Note: the PDK is modified. The flow below ran on ASAP7 with modified .lib files, in which the cells' delays, pin capacitances and power were randomly rescaled. The results are therefore not those of the original ASAP7. The other PDK files (.lef, .gds, wire RC) are unchanged.

$ cat config.mk
export PLATFORM = asap7
export DESIGN_NAME = rand_victim_sel
export DESIGN_NICKNAME = d
export VERILOG_FILES = /design/src/rtl/repl_pkg.sv /design/src/rtl/prio_enc_lsb.sv /design/src/rtl/rand_victim_sel.sv
export SDC_FILE = /design/constraint.sdc
export NUM_CORES = 1
export LEC_CHECK = 0
export BUFFER_PORTS_ARGS = -buffer_cell BUFx4_ASAP7_75t_R
export CORE_MARGIN = 2.5
export CORE_UTILIZATION = 44
export CORNER = WC
export CTS_CLUSTER_SIZE = 16
export DETAILED_ROUTE_END_ITERATION = 10
export PLACE_DENSITY_LB_ADDON = 0.12
export SLEW_MARGIN = 20
export SYNTH_ARGS = -nofsm -noshare
export SYNTH_HDL_FRONTEND = slang
export SYNTH_HIERARCHICAL = 1
export SYNTH_MINIMUM_KEEP_SIZE = 0
export SYNTH_SLANG_ARGS = --single-unit
export WC_NLDM_LIB_FILES = /design/modified/asap7sc7p5t_AO_RVT_SS_nldm_211120.lib /design/modified/asap7sc7p5t_INVBUF_RVT_SS_nldm_220122.lib /design/modified/asap7sc7p5t_OA_RVT_SS_nldm_211120.lib /design/modified/asap7sc7p5t_SIMPLE_RVT_SS_nldm_211120.lib /design/modified/asap7sc7p5t_SEQ_RVT_SS_nldm_220123.lib
$ cat constraint.sdc
# times in ps, capacitances in fF
create_clock -name clk -period 330 [get_ports clk]
set_input_delay 16.5 -clock clk [delete_from_list [all_inputs] [get_ports clk]]
set_output_delay 16.5 -clock clk [all_outputs]
set_load 1 [all_outputs]
$ cat src/rtl/repl_pkg.sv
// Shared replacement-policy types for cache and TLB victim selection.
// Holds the FSM state encoding, a safe way-width helper and the response record.
package repl_pkg;

  typedef enum logic [1:0] {
    IDLE,
    PICK,
    SCAN,
    DONE
  } victim_state_e;

  // Widest way index any consumer is expected to carry (up to 256 ways).
  localparam int REPL_WAY_W_MAX = 8;

  // Way-index width that never collapses to zero bits.
  function automatic int way_width(input int n);
    return (n <= 2) ? 1 : $clog2(n);
  endfunction

  typedef struct packed {
    logic [REPL_WAY_W_MAX-1:0] way;
    logic                      hit_invalid;
    logic                      none;
  } victim_resp_t;

endpackage

$ cat src/rtl/prio_enc_lsb.sv
// Lowest-set-bit priority encoder with an any-bit flag.
// Used to pick the lowest-numbered free way.
module prio_enc_lsb
  import repl_pkg::*;
#(
  parameter int N = 4,
  localparam int W = way_width(N)
) (
  input  logic [N-1:0] i_vec,
  output logic [W-1:0] o_idx,
  output logic         o_any
);

  always_comb begin
    o_idx = '0;
    // Walk from the top down so the lowest set bit wins.
    for (int i = N - 1; i >= 0; i--) begin
      if (i_vec[i]) begin
        o_idx = W'(i);
      end
    end
  end

  assign o_any = |i_vec;

endmodule

$ cat src/rtl/rand_victim_sel.sv
// Replacement-victim picker: invalid unlocked way first, else a random unlocked way.
// Drives the LFSR advance pulse on accept and answers over a valid/ready handshake.
module rand_victim_sel
  import repl_pkg::*;
#(
  parameter int WAYS   = 4,
  parameter int RAND_W = 32,
  localparam int WAY_W = way_width(WAYS)
) (
  input  logic              clk,
  input  logic              rst,
  input  logic              req_valid,
  output logic              req_ready,
  input  logic [WAYS-1:0]   valid_mask,
  input  logic [WAYS-1:0]   lock_mask,
  input  logic [RAND_W-1:0] randnum,
  output logic              rand_en,
  output logic              resp_valid,
  input  logic              resp_ready,
  output logic [WAY_W-1:0]  resp_way,
  output logic              resp_hit_invalid,
  output logic              resp_none
);

  victim_state_e    r_state;
  logic [WAYS-1:0]  r_valid_q;
  logic [WAYS-1:0]  r_lock_q;
  logic [WAY_W-1:0] r_idx;
  logic [WAY_W-1:0] r_way;
  logic             r_resp_valid;
  logic             r_hit_invalid;
  logic             r_none;

  logic [WAYS-1:0]  w_free;
  logic [WAYS-1:0]  w_avail;
  logic [WAY_W-1:0] w_free_idx;
  logic             w_free_any;
  logic [WAY_W-1:0] w_rand_idx;
  logic             w_accept;
  logic             w_unused_rand;

  assign w_free     = ~r_valid_q & ~r_lock_q;
  assign w_avail    = ~r_lock_q;
  assign w_rand_idx = randnum[WAY_W-1:0];
  // Only the low bits select a way; the rest of the LFSR word is ignored.
  assign w_unused_rand = ^randnum[RAND_W-1:WAY_W];

  assign req_ready = (r_state == IDLE);
  assign w_accept  = req_valid && req_ready && !rst;
  assign rand_en   = w_accept;

  assign resp_valid       = r_resp_valid;
  assign resp_way         = r_way;
  assign resp_hit_invalid = r_hit_invalid;
  assign resp_none        = r_none;

  prio_enc_lsb #(
    .N(WAYS)
  ) u_free_enc (
    .i_vec(w_free),
    .o_idx(w_free_idx),
    .o_any(w_free_any)
  );

  always_ff @(posedge clk) begin
    if (rst) begin
      r_state       <= IDLE;
      r_valid_q     <= '0;
      r_lock_q      <= '0;
      r_idx         <= '0;
      r_way         <= '0;
      r_resp_valid  <= 1'b0;
      r_hit_invalid <= 1'b0;
      r_none        <= 1'b0;
    end else begin
      case (r_state)
        IDLE: begin
          if (w_accept) begin
            r_valid_q <= valid_mask;
            r_lock_q  <= lock_mask;
            r_state   <= PICK;
          end
        end
        PICK: begin
          if (w_free_any) begin
            r_way         <= w_free_idx;
            r_hit_invalid <= 1'b1;
            r_none        <= 1'b0;
            r_resp_valid  <= 1'b1;
            r_state       <= DONE;
          end else if (w_avail == '0) begin
            r_way         <= '0;
            r_hit_invalid <= 1'b0;
            r_none        <= 1'b1;
            r_resp_valid  <= 1'b1;
            r_state       <= DONE;
          end else if (w_avail[w_rand_idx]) begin
            r_way         <= w_rand_idx;
            r_hit_invalid <= 1'b0;
            r_none        <= 1'b0;
            r_resp_valid  <= 1'b1;
            r_state       <= DONE;
          end else begin
            r_idx   <= w_rand_idx + WAY_W'(1);
            r_state <= SCAN;
          end
        end
        SCAN: begin
          // At least one unlocked way exists here, so this walk always ends.
          if (w_avail[r_idx]) begin
            r_way         <= r_idx;
            r_hit_invalid <= 1'b0;
            r_none        <= 1'b0;
            r_resp_valid  <= 1'b1;
            r_state       <= DONE;
          end else begin
            r_idx <= r_idx + WAY_W'(1);
          end
        end
        DONE: begin
          if (resp_ready) begin
            r_resp_valid <= 1'b0;
            r_state      <= IDLE;
          end
        end
        default: r_state <= IDLE;
      endcase
    end
  end

endmodule

$ cat asap7_excerpts/config.mk
# Excerpt of asap7/config.mk
# A value set with ?= is a default, which the design's own settings replace.
export DONT_USE_CELLS          = *x1p*_ASAP7* *xp*_ASAP7*
export DONT_USE_CELLS          += SDF* ICG*
export IO_PLACER_H             ?= M4
export IO_PLACER_V             ?= M5
export PLACE_DENSITY ?= 0.60
export MIN_ROUTING_LAYER       ?= M2
export MIN_CLK_ROUTING_LAYER   ?= M4
export MAX_ROUTING_LAYER       ?= M7
$ cat asap7_excerpts/tech.lef
# Excerpt of asap7/lef/asap7_tech_1x_201209.lef
LAYER M1
  TYPE ROUTING ;
  DIRECTION VERTICAL ;
  PITCH 0.036 ;
  WIDTH 0.018 ;
END M1
LAYER M2
  TYPE ROUTING ;
  DIRECTION HORIZONTAL ;
  WIDTH 0.018 ;
  PITCH 0.045 0.036 ;
END M2
LAYER M3
  TYPE ROUTING ;
  DIRECTION VERTICAL ;
  PITCH 0.036 ;
  WIDTH 0.018 ;
END M3
LAYER M4
  TYPE ROUTING ;
  DIRECTION HORIZONTAL ;
  PITCH 0.048 ;
  WIDTH 0.024 ;
END M4
LAYER M5
  TYPE ROUTING ;
  DIRECTION VERTICAL ;
  PITCH 0.048 ;
  WIDTH 0.024 ;
END M5
LAYER M6
  TYPE ROUTING ;
  DIRECTION HORIZONTAL ;
  PITCH 0.064 ;
  WIDTH 0.032 ;
END M6
LAYER M7
  TYPE ROUTING ;
  DIRECTION VERTICAL ;
  PITCH 0.064 ;
  WIDTH 0.032 ;
  TYPE ROUTING ;
  DIRECTION VERTICAL ;
END M7
# Excerpt of asap7/lef/asap7sc7p5t_28_R_1x_220121a.lef
SITE asap7sc7p5t
  CLASS CORE ;
  SIZE 0.054 BY 0.270 ;
END asap7sc7p5t
$ cat asap7_excerpts/setRC.tcl
# Excerpt of asap7/setRC.tcl
# Resistance in kohm and capacitance in fF, per um of wire. Final timing uses extracted values instead.
set_layer_rc -layer M2 -resistance 4.62311E-02 -capacitance 1.84542E-01
set_layer_rc -layer M3 -resistance 3.63251E-02 -capacitance 1.53955E-01
set_layer_rc -layer M4 -resistance 2.03083E-02 -capacitance 1.89434E-01
set_layer_rc -layer M5 -resistance 1.93005E-02 -capacitance 1.71593E-01
set_layer_rc -layer M6 -resistance 1.18619E-02 -capacitance 1.76146E-01
set_layer_rc -layer M7 -resistance 1.25311E-02 -capacitance 1.47030E-01
set_wire_rc -signal -resistance 3.23151E-02 -capacitance 1.73323E-01
set_wire_rc -clock -resistance 5.13971E-02 -capacitance 1.44549E-01
$ cat asap7_excerpts/modified/cells.lib
/* modified .lib (not the original values) */
/* An excerpt, not the whole library; the values are the modified ones that the flow read. It holds,
   for a selection of cell families, the type with the most total area after synthesis of the first
   run. It also covers part of the worst setup path after synthesis of the first run. Some of that
   path's arcs have their delay table, with only the index points near the path's slews and loads.
   Where several tables fit an arc's edges, the slowest sets its delay; tables that set no delay on
   this path are left out. Further tables are examples, with their first few index points only. All
   files have the units and conditions of the first. Other cells, attributes and tables are omitted.
   */
/* /design/modified/asap7sc7p5t_AO_RVT_SS_nldm_211120.lib (modified) */
library (asap7sc7p5t_AO_RVT_SS_nldm_211120) {
  delay_model : table_lookup;
  capacitive_load_unit (1,ff);
  leakage_power_unit : "1pW";
  time_unit : "1ps";
  voltage_unit : "1V";
  nom_voltage : 0.63;
  lu_table_template (delay_template_7x7_x1) {
    variable_1 : input_net_transition;
    variable_2 : total_output_net_capacitance;
  }
  cell (AO21x1_ASAP7_75t_R) {
    area : 0.08748;
    leakage_power () {
      value : 1850.86;
    }
    pin (Y) {
      direction : output;
      function : "(A1 * A2) + (B)";
      timing () {
        related_pin : "A1";
        timing_sense : positive_unate;
        timing_type : combinational;
        cell_rise (delay_template_7x7_x1) {
          index_1 ("5, 10, 20");
          index_2 ("0.72, 1.44");
          values ( \
            "21.0961, 25.5853", \
            "22.1757, 26.6675", \
            "24.2637, 28.7262" \
          );
        }
      }
    }
    pin (A1) {
      direction : input;
      capacitance : 0.514506;
    }
    pin (A2) {
      direction : input;
      capacitance : 0.528252;
    }
    pin (B) {
      direction : input;
      capacitance : 0.529141;
    }
  }
}
/* /design/modified/asap7sc7p5t_INVBUF_RVT_SS_nldm_220122.lib (modified) */
library (asap7sc7p5t_INVBUF_RVT_SS_nldm_211120) {
  lu_table_template (delay_template_7x7_x1) {
    variable_1 : input_net_transition;
    variable_2 : total_output_net_capacitance;
  }
  cell (BUFx2_ASAP7_75t_R) {
    area : 0.0729;
    leakage_power () {
      value : 1433.28;
    }
    pin (Y) {
      direction : output;
      function : "A";
    }
    pin (A) {
      direction : input;
      capacitance : 0.562215;
    }
  }
  cell (BUFx3_ASAP7_75t_R) {
    area : 0.08748;
    pin (Y) {
      direction : output;
      function : "A";
      timing () {
        related_pin : "A";
        timing_sense : positive_unate;
        timing_type : combinational;
        cell_fall (delay_template_7x7_x1) {
          index_1 ("10, 20, 40");
          index_2 ("2.88, 5.76");
          values ( \
            "26.2403, 31.2037", \
            "29.4591, 34.4348", \
            "35.5549, 40.5493" \
          );
        }
      }
    }
    pin (A) {
      direction : input;
      capacitance : 0.652355;
    }
  }
  cell (INVx1_ASAP7_75t_R) {
    area : 0.04374;
    leakage_power () {
      value : 551.583;
    }
    pin (Y) {
      direction : output;
      function : "!A";
      timing () {
        related_pin : "A";
        timing_sense : negative_unate;
        timing_type : combinational;
        cell_rise (delay_template_7x7_x1) {
          index_1 ("5, 10, 20");
          index_2 ("0.72, 1.44, 2.88");
          values ( \
            "7.94882, 11.6986, 19.103", \
            "9.3644, 13.1401, 20.5529", \
            "12.168, 16.023, 23.4525" \
          );
        }
      }
    }
    pin (A) {
      direction : input;
      capacitance : 0.706095;
    }
  }
}
/* /design/modified/asap7sc7p5t_OA_RVT_SS_nldm_211120.lib (modified) */
library (asap7sc7p5t_OA_RVT_SS_nldm_211120) {
  lu_table_template (delay_template_7x7_x1) {
    variable_1 : input_net_transition;
    variable_2 : total_output_net_capacitance;
  }
  power_lut_template (power_template_7x7_x1) {
    variable_1 : input_transition_time;
    variable_2 : total_output_net_capacitance;
  }
  cell (OA211x2_ASAP7_75t_R) {
    area : 0.11664;
    leakage_power () {
      value : 1526.41;
    }
    pin (Y) {
      direction : output;
      function : "(A1 * B * C) + (A2 * B * C)";
      timing () {
        related_pin : "A1";
        timing_sense : positive_unate;
        timing_type : combinational;
        cell_fall (delay_template_7x7_x1) {
          index_1 ("20, 40, 80");
          index_2 ("1.44, 2.88");
          values ( \
            "48.048, 53.6578", \
            "52.3352, 57.9494", \
            "60.6885, 66.3567" \
          );
        }
      }
      timing () {
        related_pin : "C";
        timing_sense : positive_unate;
        timing_type : combinational;
        when : "(A1 * A2 * B)";
        cell_fall (delay_template_7x7_x1) {
          index_1 ("10, 20, 40");
          index_2 ("1.44, 2.88");
          values ( \
            "52.3381, 58.1172", \
            "55.4353, 61.2241", \
            "62.2643, 68.0206" \
          );
        }
      }
      internal_power () {
        related_pin : "C";
        when : "(!A1 * A2 * B)";
        rise_power (power_template_7x7_x1) {
          index_1 ("5, 10, 20");
          index_2 ("1.44, 2.88");
          values ( \
            "0.158624, 0.162781", \
            "0.157879, 0.162048", \
            "0.156565, 0.161065" \
          );
        }
      }
    }
    pin (A1) {
      direction : input;
      capacitance : 0.49777;
    }
    pin (A2) {
      direction : input;
      capacitance : 0.529543;
    }
    pin (B) {
      direction : input;
      capacitance : 0.401436;
    }
    pin (C) {
      direction : input;
      capacitance : 0.412672;
    }
  }
  cell (OA21x2_ASAP7_75t_R) {
    area : 0.10206;
    pin (Y) {
      direction : output;
      function : "(A1 * B) + (A2 * B)";
      timing () {
        related_pin : "A1";
        timing_sense : positive_unate;
        timing_type : combinational;
        cell_fall (delay_template_7x7_x1) {
          index_1 ("10, 20");
          index_2 ("1.44, 2.88");
          values ( \
            "34.5853, 39.4536", \
            "36.6967, 41.5795" \
          );
        }
      }
    }
    pin (A1) {
      direction : input;
      capacitance : 0.564306;
    }
    pin (A2) {
      direction : input;
      capacitance : 0.597216;
    }
    pin (B) {
      direction : input;
      capacitance : 0.584769;
    }
  }
}
/* /design/modified/asap7sc7p5t_SIMPLE_RVT_SS_nldm_211120.lib (modified) */
library (asap7sc7p5t_SIMPLE_RVT_SS_nldm_211120) {
  lu_table_template (delay_template_7x7_x1) {
    variable_1 : input_net_transition;
    variable_2 : total_output_net_capacitance;
  }
  power_lut_template (power_template_7x7_x1) {
    variable_1 : input_transition_time;
    variable_2 : total_output_net_capacitance;
  }
  cell (AND2x2_ASAP7_75t_R) {
    area : 0.08748;
    leakage_power () {
      value : 1919.69;
    }
    pin (Y) {
      direction : output;
      function : "(A * B)";
      timing () {
        related_pin : "A";
        timing_sense : positive_unate;
        timing_type : combinational;
        cell_fall (delay_template_7x7_x1) {
          index_1 ("40, 80");
          index_2 ("1.44, 2.88");
          values ( \
            "22.425, 24.934", \
            "28.8533, 31.4867" \
          );
        }
      }
    }
    pin (A) {
      direction : input;
      capacitance : 0.52357;
    }
    pin (B) {
      direction : input;
      capacitance : 0.573754;
    }
  }
  cell (NAND2x1_ASAP7_75t_R) {
    area : 0.08748;
    leakage_power () {
      value : 1162.69;
    }
    pin (Y) {
      direction : output;
      function : "(!A) + (!B)";
      timing () {
        related_pin : "A";
        timing_sense : negative_unate;
        timing_type : combinational;
        cell_rise (delay_template_7x7_x1) {
          index_1 ("5, 10, 20");
          index_2 ("0.72, 1.44, 2.88");
          values ( \
            "12.3789, 16.3041, 23.989", \
            "13.7386, 17.6975, 25.4143", \
            "16.6642, 20.5991, 28.3162" \
          );
        }
      }
      internal_power () {
        related_pin : "B";
        rise_power (power_template_7x7_x1) {
          index_1 ("5, 10");
          index_2 ("0.72, 1.44");
          values ( \
            "0.120771, 0.124548", \
            "0.11581, 0.12054" \
          );
        }
      }
    }
    pin (A) {
      direction : input;
      capacitance : 1.00814;
    }
    pin (B) {
      direction : input;
      capacitance : 1.00764;
    }
  }
  cell (NOR2x1_ASAP7_75t_R) {
    area : 0.08748;
    leakage_power () {
      value : 987.347;
    }
    pin (Y) {
      direction : output;
      function : "(!A * !B)";
      timing () {
        related_pin : "A";
        timing_sense : negative_unate;
        timing_type : combinational;
        cell_rise (delay_template_7x7_x1) {
          index_1 ("5, 10");
          index_2 ("0.72, 1.44");
          values ( \
            "7.39069, 9.85524", \
            "8.2557, 10.7385" \
          );
        }
      }
    }
    pin (A) {
      direction : input;
      capacitance : 0.761566;
    }
    pin (B) {
      direction : input;
      capacitance : 0.77408;
    }
  }
  cell (OR3x1_ASAP7_75t_R) {
    area : 0.08748;
    leakage_power () {
      value : 1141.65;
    }
    pin (Y) {
      direction : output;
      function : "(A) + (B) + (C)";
    }
    pin (A) {
      direction : input;
      capacitance : 0.648031;
    }
    pin (B) {
      direction : input;
      capacitance : 0.602866;
    }
    pin (C) {
      direction : input;
      capacitance : 0.60348;
    }
  }
  cell (OR4x2_ASAP7_75t_R) {
    area : 0.11664;
    pin (Y) {
      direction : output;
      function : "(A) + (B) + (C) + (D)";
      timing () {
        related_pin : "C";
        timing_sense : positive_unate;
        timing_type : combinational;
        cell_fall (delay_template_7x7_x1) {
          index_1 ("5, 10, 20");
          index_2 ("1.44, 2.88");
          values ( \
            "55.602, 61.4705", \
            "56.4662, 62.313", \
            "57.9917, 63.8345" \
          );
        }
      }
    }
    pin (A) {
      direction : input;
      capacitance : 0.651838;
    }
    pin (B) {
      direction : input;
      capacitance : 0.599166;
    }
    pin (C) {
      direction : input;
      capacitance : 0.596367;
    }
    pin (D) {
      direction : input;
      capacitance : 0.617476;
    }
  }
  cell (XOR2x2_ASAP7_75t_R) {
    area : 0.16038;
    leakage_power () {
      value : 2073.66;
    }
    pin (Y) {
      direction : output;
      function : "(A * !B) + (!A * B)";
      timing () {
        related_pin : "A";
        timing_sense : positive_unate;
        timing_type : combinational;
        when : "!B";
        cell_rise (delay_template_7x7_x1) {
          index_1 ("5, 10, 20");
          index_2 ("1.44, 2.88");
          values ( \
            "17.4942, 20.7277", \
            "18.2656, 21.4922", \
            "19.5944, 22.8209" \
          );
        }
      }
    }
    pin (A) {
      direction : input;
      capacitance : 0.737112;
    }
    pin (B) {
      direction : input;
      capacitance : 0.784006;
    }
  }
}
/* /design/modified/asap7sc7p5t_SEQ_RVT_SS_nldm_220123.lib (modified) */
library (asap7sc7p5t_SEQ_RVT_SS_nldm_220123) {
  lu_table_template (delay_template_7x7) {
    variable_1 : input_net_transition;
    variable_2 : total_output_net_capacitance;
  }
  power_lut_template (passive_power_template_7x1) {
    variable_1 : input_transition_time;
  }
  cell (DFFHQNx1_ASAP7_75t_R) {
    area : 0.2916;
    leakage_power () {
      value : 3903.82;
    }
    pin (QN) {
      direction : output;
      function : "IQN";
      timing () {
        related_pin : "CLK";
        timing_sense : non_unate;
        timing_type : rising_edge;
        cell_fall (delay_template_7x7) {
          index_1 ("5, 10, 20");
          index_2 ("1.44, 2.88, 5.76");
          values ( \
            "63.3462, 74.0701, 89.6826", \
            "64.8293, 75.5639, 91.1807", \
            "67.7967, 78.5235, 94.1467" \
          );
        }
      }
    }
    pin (CLK) {
      direction : input;
      capacitance : 0.531499;
      internal_power () {
        when : "(!D * !QN)";
        fall_power (passive_power_template_7x1) {
          index_1 ("5, 10, 20");
          values ( \
            "0.487406, 0.485135, 0.48071" \
          );
        }
      }
    }
    pin (D) {
      direction : input;
      capacitance : 0.624424;
    }
    ff (IQN,IQNN) {
      clocked_on : "CLK";
      next_state : "!D";
    }
  }
}
The following results are with the modified .lib, not the original.
Use of the excerpt's cells after synthesis of the first run.
Cells by type: DFFHQNx1 (number 17, total area 4.957 um^2); OA211x2 (number 16, total area 1.866 um^2); NAND2x1 (number 11, total area 0.962 um^2); INVx1 (number 15, total area 0.656 um^2); AO21x1 (number 7, total area 0.612 um^2); AND2x2 (number 6, total area 0.525 um^2); NOR2x1 (number 5, total area 0.437 um^2); OA21x2 (number 4, total area 0.408 um^2); OR3x1 (number 4, total area 0.350 um^2); XOR2x2 (number 2, total area 0.321 um^2); BUFx2 (number 4, total area 0.292 um^2); OR4x2 (number 1, total area 0.117 um^2); BUFx3 (number 1, total area 0.087 um^2); types not in the excerpt (17) (number 28, total area 3.383 um^2); all cells (number 121, total area 14.974 um^2).

Slew, load and delay along the worst setup path after synthesis of the first run. Ideal clock, no wire load.

Kind: register to register. Clock arrival at the launching flip-flop: 0.0 ps.

Arcs: DFFHQNx1 (timing arc CLK -> QN, edges rise -> fall, input transition 0.0 ps, fanout 4, output load 3.95 fF, arc delay 78.4 ps, arrival at the output 78.4 ps); AND2x2 (timing arc A -> Y, edges fall -> fall, input transition 53.2 ps, fanout 3, output load 2.12 fF, arc delay 25.7 ps, arrival at the output 104.1 ps); OR4x2 (timing arc C -> Y, edges fall -> fall, input transition 10.4 ps, fanout 1, output load 0.65 fF, arc delay 53.3 ps, arrival at the output 157.4 ps); BUFx3 (timing arc A -> Y, edges fall -> fall, input transition 18.7 ps, fanout 8, output load 5.32 fF, arc delay 33.2 ps, arrival at the output 190.7 ps); OA211x2 (timing arc A1 -> Y, edges fall -> fall, input transition 22.0 ps, fanout 4, output load 2.38 fF, arc delay 52.2 ps, arrival at the output 242.9 ps); OA211x2 (timing arc C -> Y, edges fall -> fall, input transition 27.0 ps, fanout 1, output load 0.56 fF, arc delay 54.3 ps, arrival at the output 297.2 ps); OA21x2 (timing arc A1 -> Y, edges fall -> fall, input transition 18.4 ps, fanout 1, output load 0.62 fF, arc delay 33.6 ps, arrival at the output 330.7 ps).

Arrival: 330.7 ps. Data required time: 322.6 ps. Setup slack: -8.1 ps.

The following results are with the modified .lib, not the original.
==> reports/results.tsv, run 1 <==
stage	metric	value	unit
global_route	grt_pass1_wl	491	um
cells_and_area	final_common_cell	BUFx4	
floorplan	die_height	10.8	um
clock_tree	ctsRootBufferMaster	BUFx2	
global_route	grt_usage	3.15	%
placement	gp_congestion	0.456	
cells_and_area	syn2layout_area_growth	26.2	%
detailed_routing	ant_nets	0	
worst_hold_path	hp-class	primary input to register	
synthesis	avgSynthCellArea	0.124	um^2
synthesis	async_reset_ff_share	0	%
placement	place_area	18.3	um^2
setup_path	cp_data_required_time	392	ps
clock_tree	cts_buffer_depth	2	
synthesis	yosys_most_used_dff	DFFHQNx1	
sta	clock_skew	6.06	ps
power_and_ir_drop	p_leak	208	nW
synthesis	yosysWarnings	33	
power_and_ir_drop	powerDensity	14500	mW/mm^2
synthesis	synth.ff_latch_count	17	
global_route	gr-total-overflow	0	
detailed_routing	wire_per_inst	1.58	um
synthesis	synthTopCellsByArea	DFFHQNx1, OA211x2, NAND2x1	
sta	finalSetupViolCount	0	
run	max-cap-violations	0	
floorplan	num_rows	20	
setup_path	cp.arrival	391	ps
synthesis	netlist.area_leader.share	33.1	%
sta	worstMarginPinSlew	86.6	ps
setup_path	cp_common_cell	OA211x2	
sta	fin_setup_tns	0	ps
detailed_routing	drtIter0Drc	24	
setup_path	critPathCaptureType	register	
setup_path	slowest_stage	DFFHQNx1	
sta	hold_violations	0	
floorplan	die_w	10.8	um
clock_tree	cts-buffers-inserted	3	
detailed_routing	postRouteWirelength	302	um
placement	post-place-ws	2.44	ps
synthesis	yosysUniqueCellTypes	30	
placement	port_buffers	20	
synthesis	syn_area	15.0	um^2
global_route	grt_pass1_vias	1090	
floorplan	ioPinCount	51	
placement	dpl.cell_count	184	
setup_path	crit_family	compound AO/OA/AOI/OAI gates	
synthesis	synth_top_cell_by_area	DFFHQNx1	
setup_path	worstSetupPathType	register to register	
cells_and_area	drive_gt1_share	49.7	%
synthesis	ys_seq_area_share	33.1	%
cells_and_area	fill_cells	201	
setup_path	worst-path-buf-inv	0	
sta	max_freq	3040	MHz
cells_and_area	antenna_cells	0	
detailed_routing	num_vias	1159	
cells_and_area	num-nets-final	196	
status	outcome	finished, final reports clean	
cells_and_area	final_area	18.9	um^2
clock_tree	cts_sinks	17	
setup_path	crit_fanout	6	
clock_tree	clk_latency	62	ps
detailed_routing	drc_errors	0	
global_route	grt_start_max_net_pins	18	
sta	drv_slew	0	
sta	rsz0062_at_grt	yes	
clock_tree	h-tree-depth	1	
sta	slew_headroom	72.9	%
clock_tree	clkTransAtPathRegs	49	ps
cells_and_area	layout_common_cells	BUFx4, DFFHQNx1, OA211x2	
detailed_routing	drtPass1Iterations	2	
clock_tree	cts_tree	done	
sta	setup_slack	0.862	ps
synthesis	synthesis.nets	165	
power_and_ir_drop	irDropWorstVdd	8.97	mV
placement	hpwlAfterDp	247	um
detailed_routing	vias_per_cell	6.07	
floorplan	core_area	31.2	um^2
cells_and_area	fin_cells	191	
floorplan	die_area	117	um^2
synthesis	syn_inst	121	
sta	min_period_over_period	99.7	%
floorplan	initial_core_util	48.0	%
setup_path	critical-path-max-stage-delay	94	ps
setup_path	worst_setup_path_start_kind	register	
sta	min_period	329	ps
setup_path	critical_path.cell_chain	AND2x2 > OR4x2 > OA211x2 > OA211x2 > OA21x2	
## cell usage after synthesis, types with 2 or more instances
cell	number
AO21x1	7
AND2x2	6
OR4x1	2
INVx1	15
BUFx6f	2
NAND2x1	11
AND3x1	4
NOR2x1	5
AND3x2	2
OA21x2	4
BUFx2	4
XOR2x2	2
OR3x1	4
DFFHQNx1	17
AOI21x1	2
OAI21x1	5
OA211x2	16
## metal layers
metal  global-route usage [%]  wire length (um)
M2                       6.56               128
M7                          0                 0
M4                       1.99                31
M3                       5.70               130
M6                          0                 0
M5                       1.22                12
## state kept, by name, indices dropped and copies added (netlist names)
name / flops
r_lock_q: 4
r_valid_q: 4
r_idx: 2
r_state: 2
resp_way: 2
resp_hit_invalid: 1
resp_none: 1
resp_valid: 1
## final cells by class
class                   instances  area [um^2]  area share, %
inverters                      16        0.744           3.94
repair buffers                 33         3.08           16.3
well taps                      40         1.17           6.17
multi-input cells              81         8.66           45.8
clock buffers                   4        0.292           1.54
flip-flops and latches         17         4.96           26.2
## report_power, final
part	switching, mW	internal (mW)	total (mW)	leakage, nW
Sequential	0.0143	0.0784	0.0927	57.7
Clock	0.0176	0.0126	0.0303	2.87
Combinational	0.0633	0.0866	0.150	148
Total	0.0953	0.178	0.273	208
## final timing paths
path / startpoint / cells past startpoint / slack (ps) / to
setup / recovery: r_lock_q[3]$_SDFFE_PP0P_ / 5 / 0.9 / resp_way[1]$_SDFFE_PP0P_
hold / removal: randnum[0] / 3 / 6 / r_idx[0]$_SDFFE_PP0P_
setup reg to reg: r_lock_q[3]$_SDFFE_PP0P_ / 5 / 0.9 / resp_way[1]$_SDFFE_PP0P_
hold reg to reg: resp_none$_SDFFE_PP0P_ / 2 / 77 / resp_none$_SDFFE_PP0P_
## per-stage QoR
| stage | hold slack [ps] | total power, mW | utilization (%) |
|---|---|---|---|
| 2_1_floorplan | 43.7 | 0.203 | - |
| 3_3_place_gp | 52.3 | 0.238 | 58.7 |
| 3_5_place_dp | 51.7 | 0.240 | 58.7 |
| 4_1_cts | 5.87 | 0.273 | 60.5 |
| 5_1_grt | 2.95 | 0.284 | 60.6 |
| 6_report | 6.21 | 0.273 | 60.6 |
## worst min-delay path: cells and delay by family
| family | cells | cell delay, ps |
|---|---|---|
| buf+inv | 1 | 29 |
| compound gates | 2 | 44 |
## cells by family (layout without fill, tap and decap cells)
family                 Yosys count  in the layout  share of synthesized area (%)
flip-flops                      17             17                           33.1
AND/OR/NAND/NOR                 39             39                           24.6
buffers and inverters           23             53                           9.44
AO/OA/AOI/OAI                   40             40                           30.7
XOR/XNOR                         2              2                           2.14
## repair_timing
action / 4_1_cts / 5_1_grt
endpoints found under the hold margin: 3 / 0
setup endpoints to repair: 2 / 2
pin swaps: 1 / 2
resized for setup: 1 / 1
setup buffers: 1 / 0
cloned: 0 / 0
hold buffers: 2 / 0
No activity file was read; power rests on OpenSTA's default activity.
==> run 2: changes to the inputs <==
Settings changed: CORE_UTILIZATION 44 to 45, CTS_BUF_LIST from default to BUFx4_ASAP7_75t_R BUFx8_ASAP7_75t_R.
The following results are with the modified .lib, not the original.
==> reports/results.tsv, run 2 (synthesis results as in run 1) <==
stage	metric	value	unit
worst_hold_path	hp-class	primary input to register	
floorplan	die_w	10.8	um
detailed_routing	highest_layer	M5	
clock_tree	cts_tree	done	
cells_and_area	syn2layout_area_growth	29.3	%
placement	hpwlAfterDp	250	um
cells_and_area	num-nets-final	201	
clock_tree	cts-buffers-inserted	3	
placement	port_buffers	20	
run	max-cap-violations	0	
setup_path	crit_fanout	5	
sta	max_freq	3100	MHz
cells_and_area	multi_input_area	8.60	um^2
placement	dpl.cell_count	188	
power_and_ir_drop	powerDensity	14700	mW/mm^2
worst_hold_path	min-delay-start	lock_mask[1]	
detailed_routing	drtPass1Iterations	3	
floorplan	ioPinCount	51	
floorplan	die_height	10.8	um
cells_and_area	fin_cells	196	
floorplan	initial_core_util	48.4	%
cells_and_area	reg.largest.list	r_lock_q: 4 flops, r_valid_q: 4 flops	
clock_tree	clkTransAtPathRegs	31	ps
power_and_ir_drop	power	0.284	mW
cells_and_area	antenna_cells	0	
setup_path	worstSetupPathType	register to register	
global_route	grt_pass1_vias	1089	
power_and_ir_drop	p_leak	217	nW
cells_and_area	layout_common_cells	BUFx4, DFFHQNx1, OA211x2	
sta	worstMarginPinSlew	90.9	ps
setup_path	r2r_setup_slack	7	ps
power_and_ir_drop	swShare	33.9	%
power_and_ir_drop	clkPwrFrac	12.5	%
setup_path	r2r-start	r_lock_q[3]$_SDFFE_PP0P_	
floorplan	core_area	30.9	um^2
power_and_ir_drop	p_seq_share	33.0	%
clock_tree	ctsRootBufferMaster	BUFx4	
sta	slew_headroom	71.6	%
worst_hold_path	hold_depth	2	
power_and_ir_drop	power_switching	0.0964	mW
detailed_routing	drc_errors	0	
sta	finalSetupViolCount	0	
detailed_routing	postRouteWirelength	302	um
global_route	gr-total-overflow	0	
power_and_ir_drop	irDropWorstVdd	11.7	mV
setup_path	cp_data_required_time	397	ps
cells_and_area	fill_cells	179	
clock_tree	h-tree-depth	1	
sta	clock_skew	4.07	ps
clock_tree	clk_latency	66	ps
placement	gp_congestion	0.476	
sta	drv_slew	0	
power_and_ir_drop	combPwrFrac	54.6	%
clock_tree	cts_sinks	17	
power_and_ir_drop	p_int	0.188	mW
setup_path	worst_setup_path_start_kind	register	
setup_path	r2r-end	resp_way[1]$_SDFFE_PP0P_	
detailed_routing	wl_m3	132	um
sta	min_period_over_period	97.7	%
detailed_routing	ant_nets	0	
sta	min_period	323	ps
floorplan	num_rows	20	
global_route	grt_start_max_net_pins	18	
sta	hold_violations	0	
detailed_routing	vias_per_cell	5.93	
cells_and_area	drive_gt1_share	51.3	%
cells_and_area	final_common_cell	BUFx4	
sta	rsz0062_at_grt	yes	
worst_hold_path	min_to	r_lock_q[1]$_SDFFE_PP0P_	
global_route	grt_usage	3.42	%
floorplan	die_area	116	um^2
cells_and_area	seq_area	4.96	um^2
setup_path	critPathCaptureType	register	
setup_path	reg2reg_depth	5	
clock_tree	cts_buffer_depth	2	
detailed_routing	wl_m2	114	um
detailed_routing	num_vias	1163	
detailed_routing	wl_m4	38	um
setup_path	cp.arrival	390	ps
detailed_routing	drtIter0Drc	16	
status	outcome	finished, final reports clean	
detailed_routing	wire_per_inst	1.54	um
global_route	grt_pass1_wl	497	um
[run 2: changes by cell type in the layout (fill, tap and decap cells not counted), sizes merged]
| cell | delta |
|---|---|
| BUF | +4 |
| INV | +1 |
[run 2: layer usage]
metal	track usage, %	up-vias
M1	-	491
M7	0	-
M4	2.49	12
M6	0	0
M5	1.81	0
M2	6.74	602
M3	5.91	58
[run 2: timing repair]
item                       CTS  global route
gates resized for setup      0             1
setup endpoints to repair    0             1
hold endpoints to repair     4             0
hold buffers                 2             0
setup buffers                0             2
[run 2: cell type report]
| cell class | count | share of cell area, % |
|---|---|---|
| multi-input combinational | 81 | 44.4 |
| clock buffer | 3 | 1.58 |
| sequential | 17 | 25.6 |
| clock inverter | 1 | 0.301 |
| inverter | 16 | 3.92 |
| tap | 40 | 6.02 |
| timing repair buffer | 38 | 18.1 |
[run 2: stage by stage]
step / cell area (um^2) / TNS, ps / setup slack (ps) / utilization [%] / hold WS, ps
after floorplan: 15.0 / -0.472 / -0.472 / - / 43.7
after global placement: 18.7 / 0 / 8.65 / 60.5 / 52.0
after detailed placement: 18.7 / 0 / 8.39 / 60.5 / 51.5
after CTS: 19.2 / 0 / 5.25 / 62.1 / 4.73
after global routing: 19.4 / -0.485 / -0.485 / 62.6 / 3.55
final: 19.4 / 0 / 7.46 / 62.6 / 4.81
[run 2: power groups by stage]
stage / registers [mW] / logic, mW / clock network, mW
2_1_floorplan: 0.0915 / 0.111 / 0
3_3_place_gp: 0.0956 / 0.151 / 0
3_5_place_dp: 0.0959 / 0.152 / 0
4_1_cts: 0.0939 / 0.153 / 0.0356
5_1_grt: 0.0951 / 0.163 / 0.0364
6_report: 0.0938 / 0.155 / 0.0354
[run 2: critical path, stage by stage, from the launching register on]
cell      delay, ps
DFFHQNx1         89
AND2x2           24
OR4x2            66
OA211x2          57
OA211x2          52
OA21x2           34
[run 2: how the worst max path moves through the flow]
stage,from,endpoint,slack [ps],depth (start not counted)
CTS,r_state[1]$_SDFFE_PP0P_,resp_way[1]$_SDFFE_PP0P_,5,6
floorplan,r_lock_q[3]$_SDFFE_PP0P_,resp_way[1]$_SDFFE_PP0P_,-0.5,6
global route,r_idx[1]$_SDFFE_PP0P_,resp_way[1]$_SDFFE_PP0P_,-0.5,6
finish,r_lock_q[3]$_SDFFE_PP0P_,resp_way[1]$_SDFFE_PP0P_,7,5
detailed placement,r_state[1]$_SDFFE_PP0P_,resp_way[1]$_SDFFE_PP0P_,8,6
global placement,r_lock_q[3]$_SDFFE_PP0P_,resp_way[1]$_SDFFE_PP0P_,9,5
